--- src/rtl/control_logic.sv ---
// 8259A control block: ICW/OCW decode, configuration registers,
// INTA/poll sequencing, vector and cascade drive.
module control_logic (
  input  logic       clk,
  input  logic       rst_n,
  input  logic [2:0] cas_in,
  output logic [2:0] cas_out,
  output logic       cas_io,
  input  logic       sp_n,
  input  logic       intA_n,
  output logic       int_req,
  input  logic [7:0] internal_data_bus,
  input  logic       write_icw_1,
  input  logic       write_icw_2_4,
  input  logic       write_ocw_1,
  input  logic       write_ocw_2,
  input  logic       write_ocw_3,
  input  logic       read,
  output logic       out_control_logic_data,
  output logic [7:0] control_logic_data,
  output logic       level_or_edge_toriggered_config,
  output logic       special_fully_nest_config,
  output logic       enable_read_register,
  output logic       read_register_isr_or_irr,
  input  logic [7:0] interrupt,
  input  logic [7:0] highest_level_in_service,
  output logic [7:0] interrupt_mask,
  output logic [7:0] interrupt_special_mask,
  output logic [7:0] end_of_interrupt,
  output logic [2:0] priority_rotate,
  output logic       freeze,
  output logic       latch_in_service,
  output logic [7:0] clear_interrupt_request
);

  typedef enum logic [1:0] {
    READY, ICW2, ICW3, ICW4
  } init_t;

  typedef enum logic [1:0] {
    CTL_READY, ACK1, ACK2, POLL
  } ctl_t;

  function automatic logic [2:0] idx(input logic [7:0] v);
    idx = 3'd7;
    for (int i = 7; i >= 0; i--)
      if (v[i]) idx = 3'(i);
  endfunction

  init_t init_q, init_d;
  ctl_t  ctl_q, ctl_d;

  logic       ic4, sngl, ltim;
  logic [4:0] vec;
  logic [7:0] cas_cfg;
  logic       aeoi, ms, buf_mode, sfnm;
  logic [7:0] imr;
  logic       auto_rotate, special_mask;
  logic       rr, ris;
  logic       prev_inta_n, prev_read;
  logic [7:0] ack;
  logic       w_ocw1, w_ocw2, w_ocw3;
  logic       inta_fall, inta_rise, read_fall;
  logic       end_seq;
  logic       cas_slave, cas_sel, slave_ir;
  logic [2:0] ack_idx;
  logic [2:0] ocw2_op;

  assign w_ocw1  = write_ocw_1 && init_q == READY;
  assign w_ocw2  = write_ocw_2 && init_q == READY;
  assign w_ocw3  = write_ocw_3 && init_q == READY;
  assign ocw2_op = internal_data_bus[7:5];

  assign inta_fall = prev_inta_n && !intA_n;
  assign inta_rise = !prev_inta_n && intA_n;
  assign read_fall = prev_read && !read;

  // Init sequencer state register
  always_ff @(posedge clk or negedge rst_n)
    if (!rst_n) init_q <= READY;
    else        init_q <= init_d;

  // Init sequencer next state: ICW3/ICW4 skipped as configured
  always_comb begin
    init_d = init_q;
    if (write_icw_1) begin
      init_d = ICW2;
    end else if (write_icw_2_4) begin
      unique case (init_q)
        ICW2:    init_d = !sngl ? ICW3 : (ic4 ? ICW4 : READY);
        ICW3:    init_d = ic4 ? ICW4 : READY;
        ICW4:    init_d = READY;
        default: init_d = init_q;
      endcase
    end
  end

  // Configuration registers from ICWs and OCWs
  always_ff @(posedge clk or negedge rst_n) begin
    if (!rst_n) begin
      ic4          <= 1'b0;
      sngl         <= 1'b0;
      ltim         <= 1'b0;
      vec          <= '0;
      cas_cfg      <= '0;
      aeoi         <= 1'b0;
      ms           <= 1'b0;
      buf_mode     <= 1'b0;
      sfnm         <= 1'b0;
      imr          <= '0;
      auto_rotate  <= 1'b0;
      special_mask <= 1'b0;
      rr           <= 1'b0;
      ris          <= 1'b0;
    end else if (write_icw_1) begin
      ic4          <= internal_data_bus[0];
      sngl         <= internal_data_bus[1];
      ltim         <= internal_data_bus[3];
      imr          <= '0;
      aeoi         <= 1'b0;
      auto_rotate  <= 1'b0;
      sfnm         <= 1'b0;
      special_mask <= 1'b0;
      rr           <= 1'b1;
      ris          <= 1'b0;
    end else begin
      if (write_icw_2_4) begin
        unique case (init_q)
          ICW2: vec <= internal_data_bus[7:3];
          ICW3: cas_cfg <= internal_data_bus;
          ICW4: begin
            aeoi     <= internal_data_bus[1];
            ms       <= internal_data_bus[2];
            buf_mode <= internal_data_bus[3];
            sfnm     <= internal_data_bus[4];
          end
          default: ;
        endcase
      end
      if (w_ocw1) imr <= internal_data_bus;
      if (w_ocw2 && ocw2_op == 3'b100)
        auto_rotate <= 1'b1;
      if (w_ocw2 && ocw2_op == 3'b000)
        auto_rotate <= 1'b0;
      if (w_ocw3) begin
        if (internal_data_bus[1]) begin
          rr  <= 1'b1;
          ris <= internal_data_bus[0];
        end
        if (internal_data_bus[6])
          special_mask <= internal_data_bus[5];
      end
    end
  end

  // Lowest-priority level: set by OCW2 or auto-rotate
  always_ff @(posedge clk or negedge rst_n) begin
    if (!rst_n)
      priority_rotate <= 3'd7;
    else if (write_icw_1)
      priority_rotate <= 3'd7;
    else if (w_ocw2 && ocw2_op == 3'b101)
      priority_rotate <= idx(highest_level_in_service);
    else if (w_ocw2 && ocw2_op[2:1] == 2'b11)
      priority_rotate <= internal_data_bus[2:0];
    else if (end_seq && auto_rotate)
      priority_rotate <= ack_idx;
  end

  // Previous samples for edge detection
  always_ff @(posedge clk or negedge rst_n) begin
    if (!rst_n) begin
      prev_inta_n <= 1'b0;
      prev_read   <= 1'b0;
    end else begin
      prev_inta_n <= intA_n;
      prev_read   <= read;
    end
  end

  // Acknowledge sequencer state register
  always_ff @(posedge clk or negedge rst_n)
    if (!rst_n) ctl_q <= CTL_READY;
    else        ctl_q <= ctl_d;

  // Acknowledge sequencer next state; poll beats INTA
  always_comb begin
    ctl_d = ctl_q;
    unique case (ctl_q)
      CTL_READY: begin
        if (w_ocw3 && internal_data_bus[2])
          ctl_d = POLL;
        else if (inta_fall)
          ctl_d = ACK1;
      end
      ACK1: if (inta_rise) ctl_d = ACK2;
      ACK2: if (inta_rise) ctl_d = CTL_READY;
      POLL: if (read_fall) ctl_d = CTL_READY;
      default: ctl_d = CTL_READY;
    endcase
  end

  assign freeze   = ctl_q != CTL_READY;
  assign latch_in_service =
    ctl_q == CTL_READY && ctl_d != CTL_READY;
  assign end_seq  = (ctl_q == ACK2 || ctl_q == POLL)
                 && ctl_d == CTL_READY;
  assign ack_idx  = idx(ack);

  // Acknowledged level held through the sequence
  always_ff @(posedge clk or negedge rst_n) begin
    if (!rst_n)                ack <= '0;
    else if (latch_in_service) ack <= interrupt;
    else if (end_seq)          ack <= '0;
  end

  // CPU interrupt line; a new request wins over sequence end
  always_ff @(posedge clk or negedge rst_n) begin
    if (!rst_n)                 int_req <= 1'b0;
    else if (interrupt != 8'h0) int_req <= 1'b1;
    else if (end_seq)           int_req <= 1'b0;
  end

  // IRR clear bits
  always_comb begin
    clear_interrupt_request = '0;
    if (write_icw_1)
      clear_interrupt_request = 8'hFF;
    else if (latch_in_service)
      clear_interrupt_request = interrupt;
  end

  // ISR clear from OCW2 commands and auto-EOI
  always_comb begin
    end_of_interrupt = '0;
    if (w_ocw2) begin
      unique case (ocw2_op)
        3'b001, 3'b101:
          end_of_interrupt = highest_level_in_service;
        3'b011, 3'b111:
          end_of_interrupt = 8'd1 << internal_data_bus[2:0];
        default: end_of_interrupt = '0;
      endcase
    end
    if (end_seq && aeoi)
      end_of_interrupt = end_of_interrupt | ack;
  end

  assign cas_slave = sngl ? 1'b0
                   : (!buf_mode ? !sp_n : !ms);
  assign cas_io    = cas_slave;
  assign cas_sel   = cas_in == cas_cfg[2:0];
  assign slave_ir  = (ack & cas_cfg) != 8'h0;

  // Master drives the slave ID during acknowledge
  always_comb begin
    cas_out = '0;
    if (!cas_slave && slave_ir
        && (ctl_q == ACK1 || ctl_q == ACK2))
      cas_out = ack_idx;
  end

  // Vector or poll word onto the data bus
  always_comb begin
    out_control_logic_data = 1'b0;
    control_logic_data     = '0;
    if (ctl_q == ACK2 && !intA_n
        && (sngl || (cas_slave && cas_sel)
            || (!cas_slave && !slave_ir))) begin
      out_control_logic_data = 1'b1;
      control_logic_data     = {vec, ack_idx};
    end else if (ctl_q == POLL && read) begin
      out_control_logic_data = 1'b1;
      control_logic_data     = (ack != 8'h0)
                             ? {5'b10000, ack_idx} : 8'h00;
    end
  end

  assign level_or_edge_toriggered_config = ltim;
  assign special_fully_nest_config       = sfnm;
  assign enable_read_register            = rr;
  assign read_register_isr_or_irr        = ris;
  assign interrupt_mask                  = imr;
  assign interrupt_special_mask =
    special_mask ? imr : 8'h00;

endmodule

--- config.mk ---
export PLATFORM = ihp-sg13g2
export DESIGN_NAME = control_logic
export DESIGN_NICKNAME = d
export VERILOG_FILES = /design/src/rtl/control_logic.sv
export SDC_FILE = /design/constraint.sdc
export NUM_CORES = 1
export LEC_CHECK = 0
export BUFFER_PORTS_ARGS = -buffer_cell sg13g2_buf_2
export CORE_MARGIN = 20
export CORE_UTILIZATION = 48
export DETAILED_ROUTE_END_ITERATION = 10
export PLACE_DENSITY = 0.81
export SYNTH_ARGS = -nofsm -noshare
export SYNTH_HDL_FRONTEND = slang
export SYNTH_SLANG_ARGS = --single-unit
--- constraint.sdc ---
create_clock -name clk -period 1 [get_ports clk]
set_input_delay 0.1 -clock clk [delete_from_list [all_inputs] [get_ports clk]]
set_output_delay 0.1 -clock clk [all_outputs]
set_load 0.02 [all_outputs]
# == Yosys cells after proc, flatten, opt, wreduce, memory -nomap -nowiden ==
# Index checks and enable logic that the tools add are counted.
# word_totals
reg_bits,50
latch_bits,0
mem_bits_rw,0
mem_bits_ro,0
out_inout_bits,55
word_cells,167
n_memories,0
# classes
addsub,0
n_mul,0
n_div,0
magnitude_cmp,0
n_eq_ne,13
shift,1
n_mux,67
bitwise_logic,3
reduce_logical,62
# ops
op,count
$mux 8,12
$mux 3,17
$mux 1,26
$reduce_bool 8->1,3
$logic_and 1x1->1,22
$reduce_bool 2->1,10
$mux 2,9
$pmux 8 s2,1
$eq 2x2->1 const B,5
$eq 3x3->1 const B,3
$reduce_and 3->1,3
$and 8x8->8,1
$or 8x8->8,1
$pmux 2 s4,1
$reduce_and 2->1,4
$reduce_bool 4->1,2
$shl 1x3->8 const A,1
$logic_not 1->1,7
$logic_not 2->1,3
$pmux 2 s3,1
$eq 2x1->1 const B,2
$logic_or 1x1->1,4
$reduce_or 2->1,2
$eq 3x1->1 const B,1
5 further kinds,5

# == Longest topological paths before layout ==
# Gate-level depths: netlist (run 1).
# logic_depth
ltp_word,12
mapped_depth,6
depth_no_buf,5

# == Worst setup path after synthesis (run 1) ==
# Ideal clock, no wire load.
# synth_path
path_type,register to output
start,reg ack[3]
end,out control_logic_data[0]
arrival_time_ns,0.999
required_ns,0.900
slack_ns,-0.099
stages_incl_launch_ff,6
cell_sequence,dfrbpq_1 a22oi_1 nand4_1 a221oi_1 nor2_2 nor2_1
# synth_via
elab_chain_cells,7
elab_cells_between_ends,14
classes_between,mux: 7; bitwise: 1; reduce/logical: 6
# synth_rtl
element,line_no,source
from (decl),61,logic [7:0] ack;
from (signal assigned),213,else if (latch_in_service) ack <= interrupt;
$mux 3 or $and 8x8->8 (tied branches),"47, 253",
$mux 3 or $reduce_bool 8->1 (tied branches),"47, 253",
$mux 3 or $logic_not 1->1 (tied branches),"47, 269",
$mux 3 or $logic_and 1x1->1 (tied branches),"47, 269",
$mux 8 or $logic_or 1x1->1 (tied branches),"275, 269",
$mux 8 or $logic_and 1x1->1 (tied branches),"272, 268",
$mux 8 (*),267,if (ctl_q == ACK2 && !intA_n
to (decl),20,"output logic [7:0] control_logic_data,"
# Every way passes the cells marked *; elsewhere a longest branch is shown, timed or not.

# == Worst setup path after layout (run 1) ==
# layout_path
start,reg ctl_q[1]
end,out clear_interrupt_request[1]
# layout_via
elab_chain_cells,7
elab_cells_between_ends,14
classes_between,eq/ne: 3; mux: 8; reduce/logical: 3
# layout_rtl
element,line_no,source
from (decl),51,"ctl_t ctl_q, ctl_d;"
from (signal assigned),184,else ctl_q <= ctl_d;
$mux 2,193,else if (inta_fall)
$mux 2,191,if (w_ocw3 && internal_data_bus[2])
$pmux 2 s4,189,unique case (ctl_q)
$reduce_bool 2->1,205,ctl_q == CTL_READY && ctl_d != CTL_READY;
$logic_and 1x1->1 (*),205,
$mux 8 (*),229,else if (latch_in_service)
$mux 8 (*),227,if (write_icw_1)
to (decl),33,output logic [7:0] clear_interrupt_request
# Marked as above.

==> metrics, run 1 <==
Crit. Startpoint ctl_q[1]$_DFF_PN0_; CP startpoint kind register; overall power 0.00652 W; top cell type by total area after synthesis dfrbpq_1; worst-skew pair later-pin latency 0.23 ns; CTS sink cnt 50; die area 20200 µm²; PortBufs 91; simple-gate share of the synthesized area 0.267; fin. max-slew vios 0; Avg WL per Cell around 31 µm; Placeable Area 10000 µm²; GPL Wtd Cong 0.515; global route total overflow 0; H-tree depth 3; maxcap violations 0; Root Buffer buf_4; critical path data arrival time 1.28 ns; commonest non-fill, non-tap cells in the layout buf_2, buf_1, dfrbpq_1, and2_1, buf_8; vias 3226; mux cell area share after synthesis 0.0726; Finished Core Util 0.750; Initial Util 0.500; # IOs 92; Iter 0 DRT Violations between 200 and 300; Die X 142 µm; FF-to-FF setup slack -0.37 ns; Clock Tree Buf Depth 2; vias per cell 6.20; First-pass DRT Iterations 4; initial antenna violation count 0; ANT cells 0; Reg clk slew, reported paths 0.05 ns; Hold Path Origin read; Power Density 869 nW/µm²; Tmin final about 1.4 ns; top cell type's share of synthesized area 0.490; pre-CTS WS -0.229 ns; tap cell count 0; Worst Setup End Kind output pin; Post-DRT Antenna Nets 0; maximum fanout along the worst path 8; failing checks setup timing; Die H 142 µm; Netlist cell types 28; endpoints failing setup 54; row count 26; cts bufs inserted 9; Post-Syn Nets 352; area grow syn2layout 50.0%; unrepaired setup endpoints after global routing yes; Slew @ Worst Pin ~0.28 ns; headroom to the max-slew limit 0.890; register area share after synthesis 0.490; Setup Skew 0.0113 ns; NumNets Final 552; vias in the first global route 3159; DRT Wirelength 15.9 mm; worst endpoint required time 0.90 ns; HPWL Detailed 11.1 mm; CTS Hold Bufs 0; status finished with violations; Yosys reg bits 50; synthesized instance count 315; top cells by area, synth dfrbpq_1, mux2_1, and2_1, nand2_1, o21ai_1; Fin. Hold Viols 0; GRT Util Overall 0.102; worst r2r path cells 10; main flop type after synthesis dfrbpq_1; # DRC 0; Setup CP Type register to output pin; fmax ~720 MHz; TritonCTS clock tree done; most common cell after layout, fill and taps aside buf_2; max-fanout violation count 0; number of synthesis warnings 1; hold crit path type primary input to register; cell area after synthesis 5000 µm²; first-pass GRT wire length between 20 and 25 mm; share of layout cells above drive strength 1 0.377; xor and xnor area share after synthesis 0.00872; leakage 231 nW; complex-gate fraction of the synthesized area 0.131; # fillers 384; Avg Inst Size Synth 15.9 µm²; peak supply drop 10.0 mV; Setup WS post-layout -0.380 ns; worst r2r src ctl_q[1]$_DFF_PN0_; FF-to-FF End priority_rotate[1]$_DFFE_PN1P_; Tcrit/Tclk final 1.38; largest net degree at the start of global routing 9; largest family of logic cells by synthesized area simple AND/OR/NAND/NOR gates; CP Capture Point clear_interrupt_request[1]
-- worst min path at each step --
stage,end,slack (ns),cells after the start
floorplan,prev_inta_n$_DFF_PN0_,0.13,0
global placement,prev_read$_DFF_PN0_,0.27,2
detailed placement,prev_read$_DFF_PN0_,0.27,2
CTS,prev_read$_DFF_PN0_,0.03,2
global route,prev_read$_DFF_PN0_,0.02,2
finish,prev_read$_DFF_PN0_,0.04,2
-- per-stage QoR --
stage	instances	hold WS, ns	setup TNS (ns)	cell area, µm²
global route	520	0.0171	-18.42	7500
CTS	526	0.0306	-10.72	7420
global placement	485	0.268	-1.84	6540
detailed placement	486	0.271	-6.13	6550
finish	520	0.0419	-13.83	7500
floorplan	315	0.132	-0.208	5020
-- area by class of cell --
| class | count | area, µm² | area share |
|---|---|---|---|
| Clock inverter | 6 | 32.7 | 0.00436 |
| Clock buffer | 10 | 138 | 0.0184 |
| Timing Repair Buffer | 197 | 2180 | 0.291 |
| Sequential cell | 50 | 2470 | 0.329 |
| Inverter | 16 | 99.8 | 0.0133 |
| Multi-Input combinational cell | 241 | 2570 | 0.343 |
-- timing repair --
action / 4_1_cts / 5_1_grt
setup buffers: 25 / 14
resized for setup: 75 / 27
pin swaps: 39 / 20
endpoints found under the setup margin: 53 / 65
-- cell families (layout without fill, tap and decap cells) --
family | count (synthesis) | in the layout
AOI/OAI and AO/OA | 64 | 64
xor gates and xnor gates | 3 | 3
buffers and inverters | 24 | 229
DFF | 50 | 50
muxes | 20 | 20
and+or+nand+nor | 154 | 154
-- layer usage --
layer,GRT usage,wire (µm)
Metal5,0,14
Metal4,0.00564,1350
Metal3,0.143,6290
Metal2,0.278,8270
-- where the power goes --
group / switching (W) / total (W) / internal (W)
registers: 0.000183 / 0.00336 / 0.00318
clock network: 0.000458 / 0.000820 / 0.000361
logic: 0.00114 / 0.00234 / 0.00120
total: 0.00178 / 0.00652 / 0.00474
-- flip-flops by register name, indices dropped and copies added (netlist names) --
signal                           cells
ack                                  8
cas_cfg                              8
interrupt_mask                       8
vec                                  5
priority_rotate                      3
ctl_q                                2
init_q                               2
aeoi                                 1
auto_rotate                          1
buf_mode                             1
enable_read_register                 1
ic4                                  1
int_req                              1
level_or_edge_toriggered_config      1
ms                                   1
prev_inta_n                          1
prev_read                            1
read_register_isr_or_irr             1
sngl                                 1
special_fully_nest_config            1
special_mask                         1
-- cell usage after synthesis, types with 11 or more instances --
master / n
dfrbpq_1: 50
and2_1: 33
nand3_1: 12
nor2_1: 19
o21ai_1: 22
or2_1: 13
nand2_1: 41
mux2_1: 20
a22oi_1: 14
a21oi_1: 15
inv_1: 16
a21o_1: 11
-- critical path, stage by stage, from the launching register on --
cell,delay [ns]
dfrbpq_2,0.22
buf_8,0.08
nor2_2,0.06
nand4_1,0.13
o21ai_1,0.13
buf_8,0.14
and2_1,0.10
or2_1,0.11
buf_8,0.09
Power figures use the tool's default switching activity.
==> inputs of run 2 (changes only) <==
--- a/config.mk
+++ b/config.mk
@@ -7,9 +7,9 @@
 export LEC_CHECK = 0
 export BUFFER_PORTS_ARGS = -buffer_cell sg13g2_buf_2
 export CORE_MARGIN = 20
-export CORE_UTILIZATION = 48
+export CORE_UTILIZATION = 53
 export DETAILED_ROUTE_END_ITERATION = 10
-export PLACE_DENSITY = 0.81
+export PLACE_DENSITY = 0.84
 export SYNTH_ARGS = -nofsm -noshare
 export SYNTH_HDL_FRONTEND = slang
 export SYNTH_SLANG_ARGS = --single-unit
==> constraint.sdc (replaced) <==
create_clock -name clk -period 1.41 [get_ports clk]
set_input_delay 0.141 -clock clk [delete_from_list [all_inputs] [get_ports clk]]
set_output_delay 0.141 -clock clk [all_outputs]
set_load 0.02 [all_outputs]
==> metrics, run 2 (same netlist as run 1, synthesis figures left out) <==
row count 24; crit-path most repeated cell nor2_2; Placeable Area between 8000 and 9000 µm²; Root Buffer buf_4; Psw 0.00107 W; overall power 0.00412 W; Reg clk slew, reported paths 0.05 ns; largest net degree at the start of global routing 9; Setup WS post-layout -0.0347 ns; endpoints failing setup 9; worst endpoint required time 1.27 ns; final instance area 6590 µm²; Fin. Hold Viols 0; Power Density 625 nW/µm²; CTS sink cnt 50; DRT Wirelength 12.7 mm; Die X between 100 and 150 µm; hold crit path type primary input to register; placed insts 421; register share of total power 0.585; Metal3 WL post-DR 5.72 mm; critical path data arrival time ~1.3 ns; tap cell count 0; Slew @ Worst Pin 0.237 ns; fin. max-slew vios 0; failing checks setup timing; max incr delay on CP 0.27 ns; Die H 137 µm; WHS Path Cells 3; slowest CP cell or4_2; peak supply drop approximately 7.9 mV; first-pass GRT wire length 19.0 mm; initial antenna violation count 0; Power Internal 0.00306 W; NumNets Final 500; Crit path max-delay family simple AND/OR/NAND/NOR gates; Metal4 WL post-DR 634 µm; Worst Setup End Kind output pin; worst r2r path cells 7; HPWL Detailed 9.74 mm; Setup CP Type register to output pin; final cell count without fillers 467; Tmin final 1.44 ns; die area between 15000 and 20000 µm²; vias in the first global route 2809; GPL Wtd Cong roughly 0.57; global route total overflow 0; GRT Util Overall 0.0898; Worst path depth 7; Metal2 Wirelength between 6 and 7 mm; cts bufs inserted 9; Setup Skew between 0.006 and 0.007 ns; # IOs 92; CP startpoint kind register; PortBufs 91; status finished with violations; Clock Tree Buf Depth 2; CP bufs+invs 2; Clk network pwr share 0.137; commonest non-fill, non-tap cells in the layout buf_2, buf_1, dfrbpq_1, nand2_1, and2_1; fmax 692 MHz; vias per cell 6.10; CP Cell Sequence buf_1, or4_2, nor4_1, nor2_1, nor2_2, nor2_2, buf_2; Iter 0 DRT Violations 225; Tcrit/Tclk final 1.02; Avg WL per Cell 27.2 µm; ANT cells 0; worst-skew pair later-pin latency ~0.23 ns; unrepaired setup endpoints after global routing yes; leakage 181 nW; FF-to-FF setup slack 0.13 ns; Initial Util 0.571; maximum fanout along the worst path 4; TritonCTS clock tree done; share of layout cells above drive strength 1 0.298; Post-DRT Antenna Nets 0; headroom to the max-slew limit 0.905; switch share 0.259; vias 2850; most common cell after layout, fill and taps aside buf_2; max-fanout violation count 0; maxcap violations 0; Hold WS just over 0.1 ns; Setup Total Neg Slack -0.170 ns; Area after DPL 5940 µm²; Logic pwr share 0.279; area grow syn2layout 32.0%; H-tree depth 3; # DRC 0; First-pass DRT Iterations 4
## run 2: final timing paths
check | startpoint | to
worst max-delay path | ack[1]$_DFFE_PN0P_ | control_logic_data[0]
worst min-delay path | interrupt[6] | int_req$_DFFE_PN0P_
worst max register to register | ctl_q[0]$_DFF_PN0_ | ack[4]$_DFFE_PN0P_
worst min register to register | vec[3]$_DFFE_PN0P_ | vec[3]$_DFFE_PN0P_
max in group asynchronous | rst_n | interrupt_mask[1]$_DFFE_PN0P_
min in group asynchronous | rst_n | ack[2]$_DFFE_PN0P_
## run 2: routing by layer
| metal | track usage | up-vias | share of wire |
|---|---|---|---|
| Metal2 | 0.228 | 1331 | 0.50 |
| Metal3 | 0.142 | 101 | 0.45 |
| Metal5 | 0 | - | 0 |
| Metal4 | 0 | 0 | 0.050 |
| Metal1 | - | 1418 | - |
## run 2: worst min-delay path, delay by kind of cell
family        cells  cell delay (ns)
buf+inv           1             0.06
simple gates      2             0.07
## run 2: power groups by stage
stage	Clock, W	Combinational, W	Sequential [W]
after floorplan	0	0.000591	0.00237
after global placement	0	0.000905	0.00241
after detailed placement	0	0.000919	0.00242
after CTS	0.000577	0.00100	0.00240
after global routing	0.000624	0.00124	0.00243
final	0.000564	0.00115	0.00241
## run 2: repair_timing
item | CTS | global route
setup endpoints to repair | 22 | 25
hold buffers | 1 | 1
pin swaps | 5 | 20
gates resized for setup | 18 | 25
setup buffers | 12 | 17
hold endpoints to repair | 1 | 1
## run 2: through the flow
step	worst slack, ns	utilization
after floorplan	0.270	-
after global placement	0.168	0.679
after detailed placement	0.113	0.679
after CTS	0.00223	0.714
after global routing	-0.146	0.753
final	-0.0347	0.753
## run 2: area by class of cell
class	count	area [µm²]
sequential	50	2470
multi-input combinational	241	2450
fill	402	2160
timing repair buffer	145	1420
clock buffer	9	131
inverter	16	87.1
clock inverter	6	32.7
==> inputs of run 3 (changes only) <==
--- a/config.mk
+++ b/config.mk
@@ -7,9 +7,9 @@
 export LEC_CHECK = 0
 export BUFFER_PORTS_ARGS = -buffer_cell sg13g2_buf_2
 export CORE_MARGIN = 20
-export CORE_UTILIZATION = 53
+export CORE_UTILIZATION = 40
 export DETAILED_ROUTE_END_ITERATION = 10
-export PLACE_DENSITY = 0.84
+export PLACE_DENSITY = 0.69
 export SYNTH_ARGS = -nofsm -noshare
 export SYNTH_HDL_FRONTEND = slang
 export SYNTH_SLANG_ARGS = --single-unit
==> constraint.sdc (replaced) <==
create_clock -name clk -period 1.3 [get_ports clk]
set_input_delay 0.13 -clock clk [delete_from_list [all_inputs] [get_ports clk]]
set_output_delay 0.13 -clock clk [all_outputs]
set_load 0.02 [all_outputs]
==> metrics, run 3 (same netlist as run 1, synthesis figures left out) <==
unrepaired setup endpoints after global routing yes; endpoints failing setup 25; # IOs 92; Iter 0 DRT Violations 134; # DRC 0; GRT Util Overall 0.0767; max-fanout violation count 0; HPWL Detailed 10.3 mm; CP Cell Sequence buf_1, nor2b_2, buf_2, nand2b_1, a221oi_1, buf_2, nor2_2, nor2_2, buf_8; row count 28; fmax 707 MHz; Worst Setup End Kind output pin; Setup CP Type register to output pin; area grow syn2layout 36.3%; global route total overflow 0; CP startpoint kind register; most common cell after layout, fill and taps aside buf_2; initial antenna violation count 0; max incr delay on CP 0.20 ns; TritonCTS clock tree done; Tmin final 1.41 ns; Die X 152 µm; Avg WL per Cell 27.6 µm; fin. max-slew vios 0; Slew @ Worst Pin 0.243 ns; worst-skew pair later-pin latency between 0.2 and 0.25 ns; slowest CP cell dfrbpq_2; Setup Skew ~0.0052 ns; tap cell count 0; First-pass DRT Iterations 4; critical path data arrival time 1.28 ns; largest net degree at the start of global routing 9; failing checks setup timing; first-pass GRT wire length 19.7 mm; Hold WS 0.0762 ns; cts bufs inserted 9; H-tree depth 3; maximum fanout along the worst path 7; headroom to the max-slew limit 0.903; status finished with violations; hold crit path type primary input to register; Power Density 679 nW/µm²; Reg clk slew, reported paths 0.05 ns; peak supply drop 12.6 mV; share of layout cells above drive strength 1 0.290; Fin. Hold Viols 0; Finished Core Util 0.578; Setup WS post-layout -0.114 ns; Tcrit/Tclk final 1.09; Clock Tree Buf Depth 2; Placeable Area 11800 µm²; vias per cell 5.83; DRT Wirelength 13.3 mm; die area around 23000 µm²; ANT cells 0; NumNets Final around 520; leakage ~360 nW; CTS sink cnt 50; Root Buffer buf_4; PortBufs 91; worst endpoint required time 1.17 ns; GPL Wtd Cong 0.575; Die H 152 µm; Initial Util 0.424; vias 2815; maxcap violations 0; commonest non-fill, non-tap cells in the layout buf_2, buf_1, dfrbpq_1, nand2_1, and2_1; vias in the first global route ~2.9k; # fillers 650; Post-DRT Antenna Nets 0
[run 3: what timing repair did]
action                     in CTS  in global routing
setup endpoints to repair      29                 32
pin swaps                      23                 14
hold buffers                    2                  0
setup buffers                  29                 11
hold endpoints to repair        2                  0
resized for setup              34                 11
[run 3: metal layers]
metal | routed length [µm] | track usage | vias up
Metal2 | 6620 | 0.186 | 1284
Metal5 | 0 | 0 | -
Metal4 | 470 | 0 | 0
Metal1 | - | - | 1457
Metal3 | 6230 | 0.128 | 74
[run 3: layout make-up]
class | instances | area [µm²] | area share
inverter | 16 | 87.1 | 0.0128
multi-input combinational | 241 | 2460 | 0.362
clock inverter | 6 | 32.7 | 0.00480
timing repair buffer | 161 | 1630 | 0.240
sequential | 50 | 2460 | 0.362
clock buffer | 9 | 131 | 0.0192
[run 3: worst paths after layout]
check / to / slack (ns) / from / cells after the start
max: control_logic_data[0] / -0.11 / ctl_q[0]$_DFF_PN0_ / 9
min: int_req$_DFFE_PN0P_ / 0.08 / interrupt[7] / 3
max reg2reg: ack[4]$_DFFE_PN0P_ / 0.08 / ctl_q[0]$_DFF_PN0_ / 8
min reg2reg: cas_cfg[6]$_DFFE_PN0P_ / 0.30 / cas_cfg[6]$_DFFE_PN0P_ / 2
max in group asynchronous: vec[2]$_DFFE_PN0P_ / 0.69 / rst_n / 3
min in group asynchronous: cas_cfg[1]$_DFFE_PN0P_ / 0.14 / rst_n / 1
[run 3: critical path, delay by kind of cell (launching register included)]
family          cells  cell delay, ns
simple gates        4            0.31
flops               1            0.20
compound gates      1            0.11
buf+inv             4            0.42
[run 3: power breakdown]
group,total [W],switching [W],internal [W]
registers,0.00254,0.000105,0.00244
clock network,0.000617,0.000348,0.000269
logic,0.00147,0.000753,0.000714
[run 3: stage by stage]
step | instance area [µm²] | power (W) | setup slack [ns] | TNS, ns | std cells
after floorplan | 5000 | 0.00321 | 0.171 | 0 | 315
after global placement | 6030 | 0.00369 | 0.0323 | 0 | 432
after detailed placement | 6030 | 0.00370 | -0.00554 | -0.00608 | 432
after CTS | 6690 | 0.00454 | -0.0903 | -1.21 | 478
after global routing | 6810 | 0.00482 | -0.236 | -4.37 | 483
final | 6810 | 0.00463 | -0.114 | -1.64 | 483
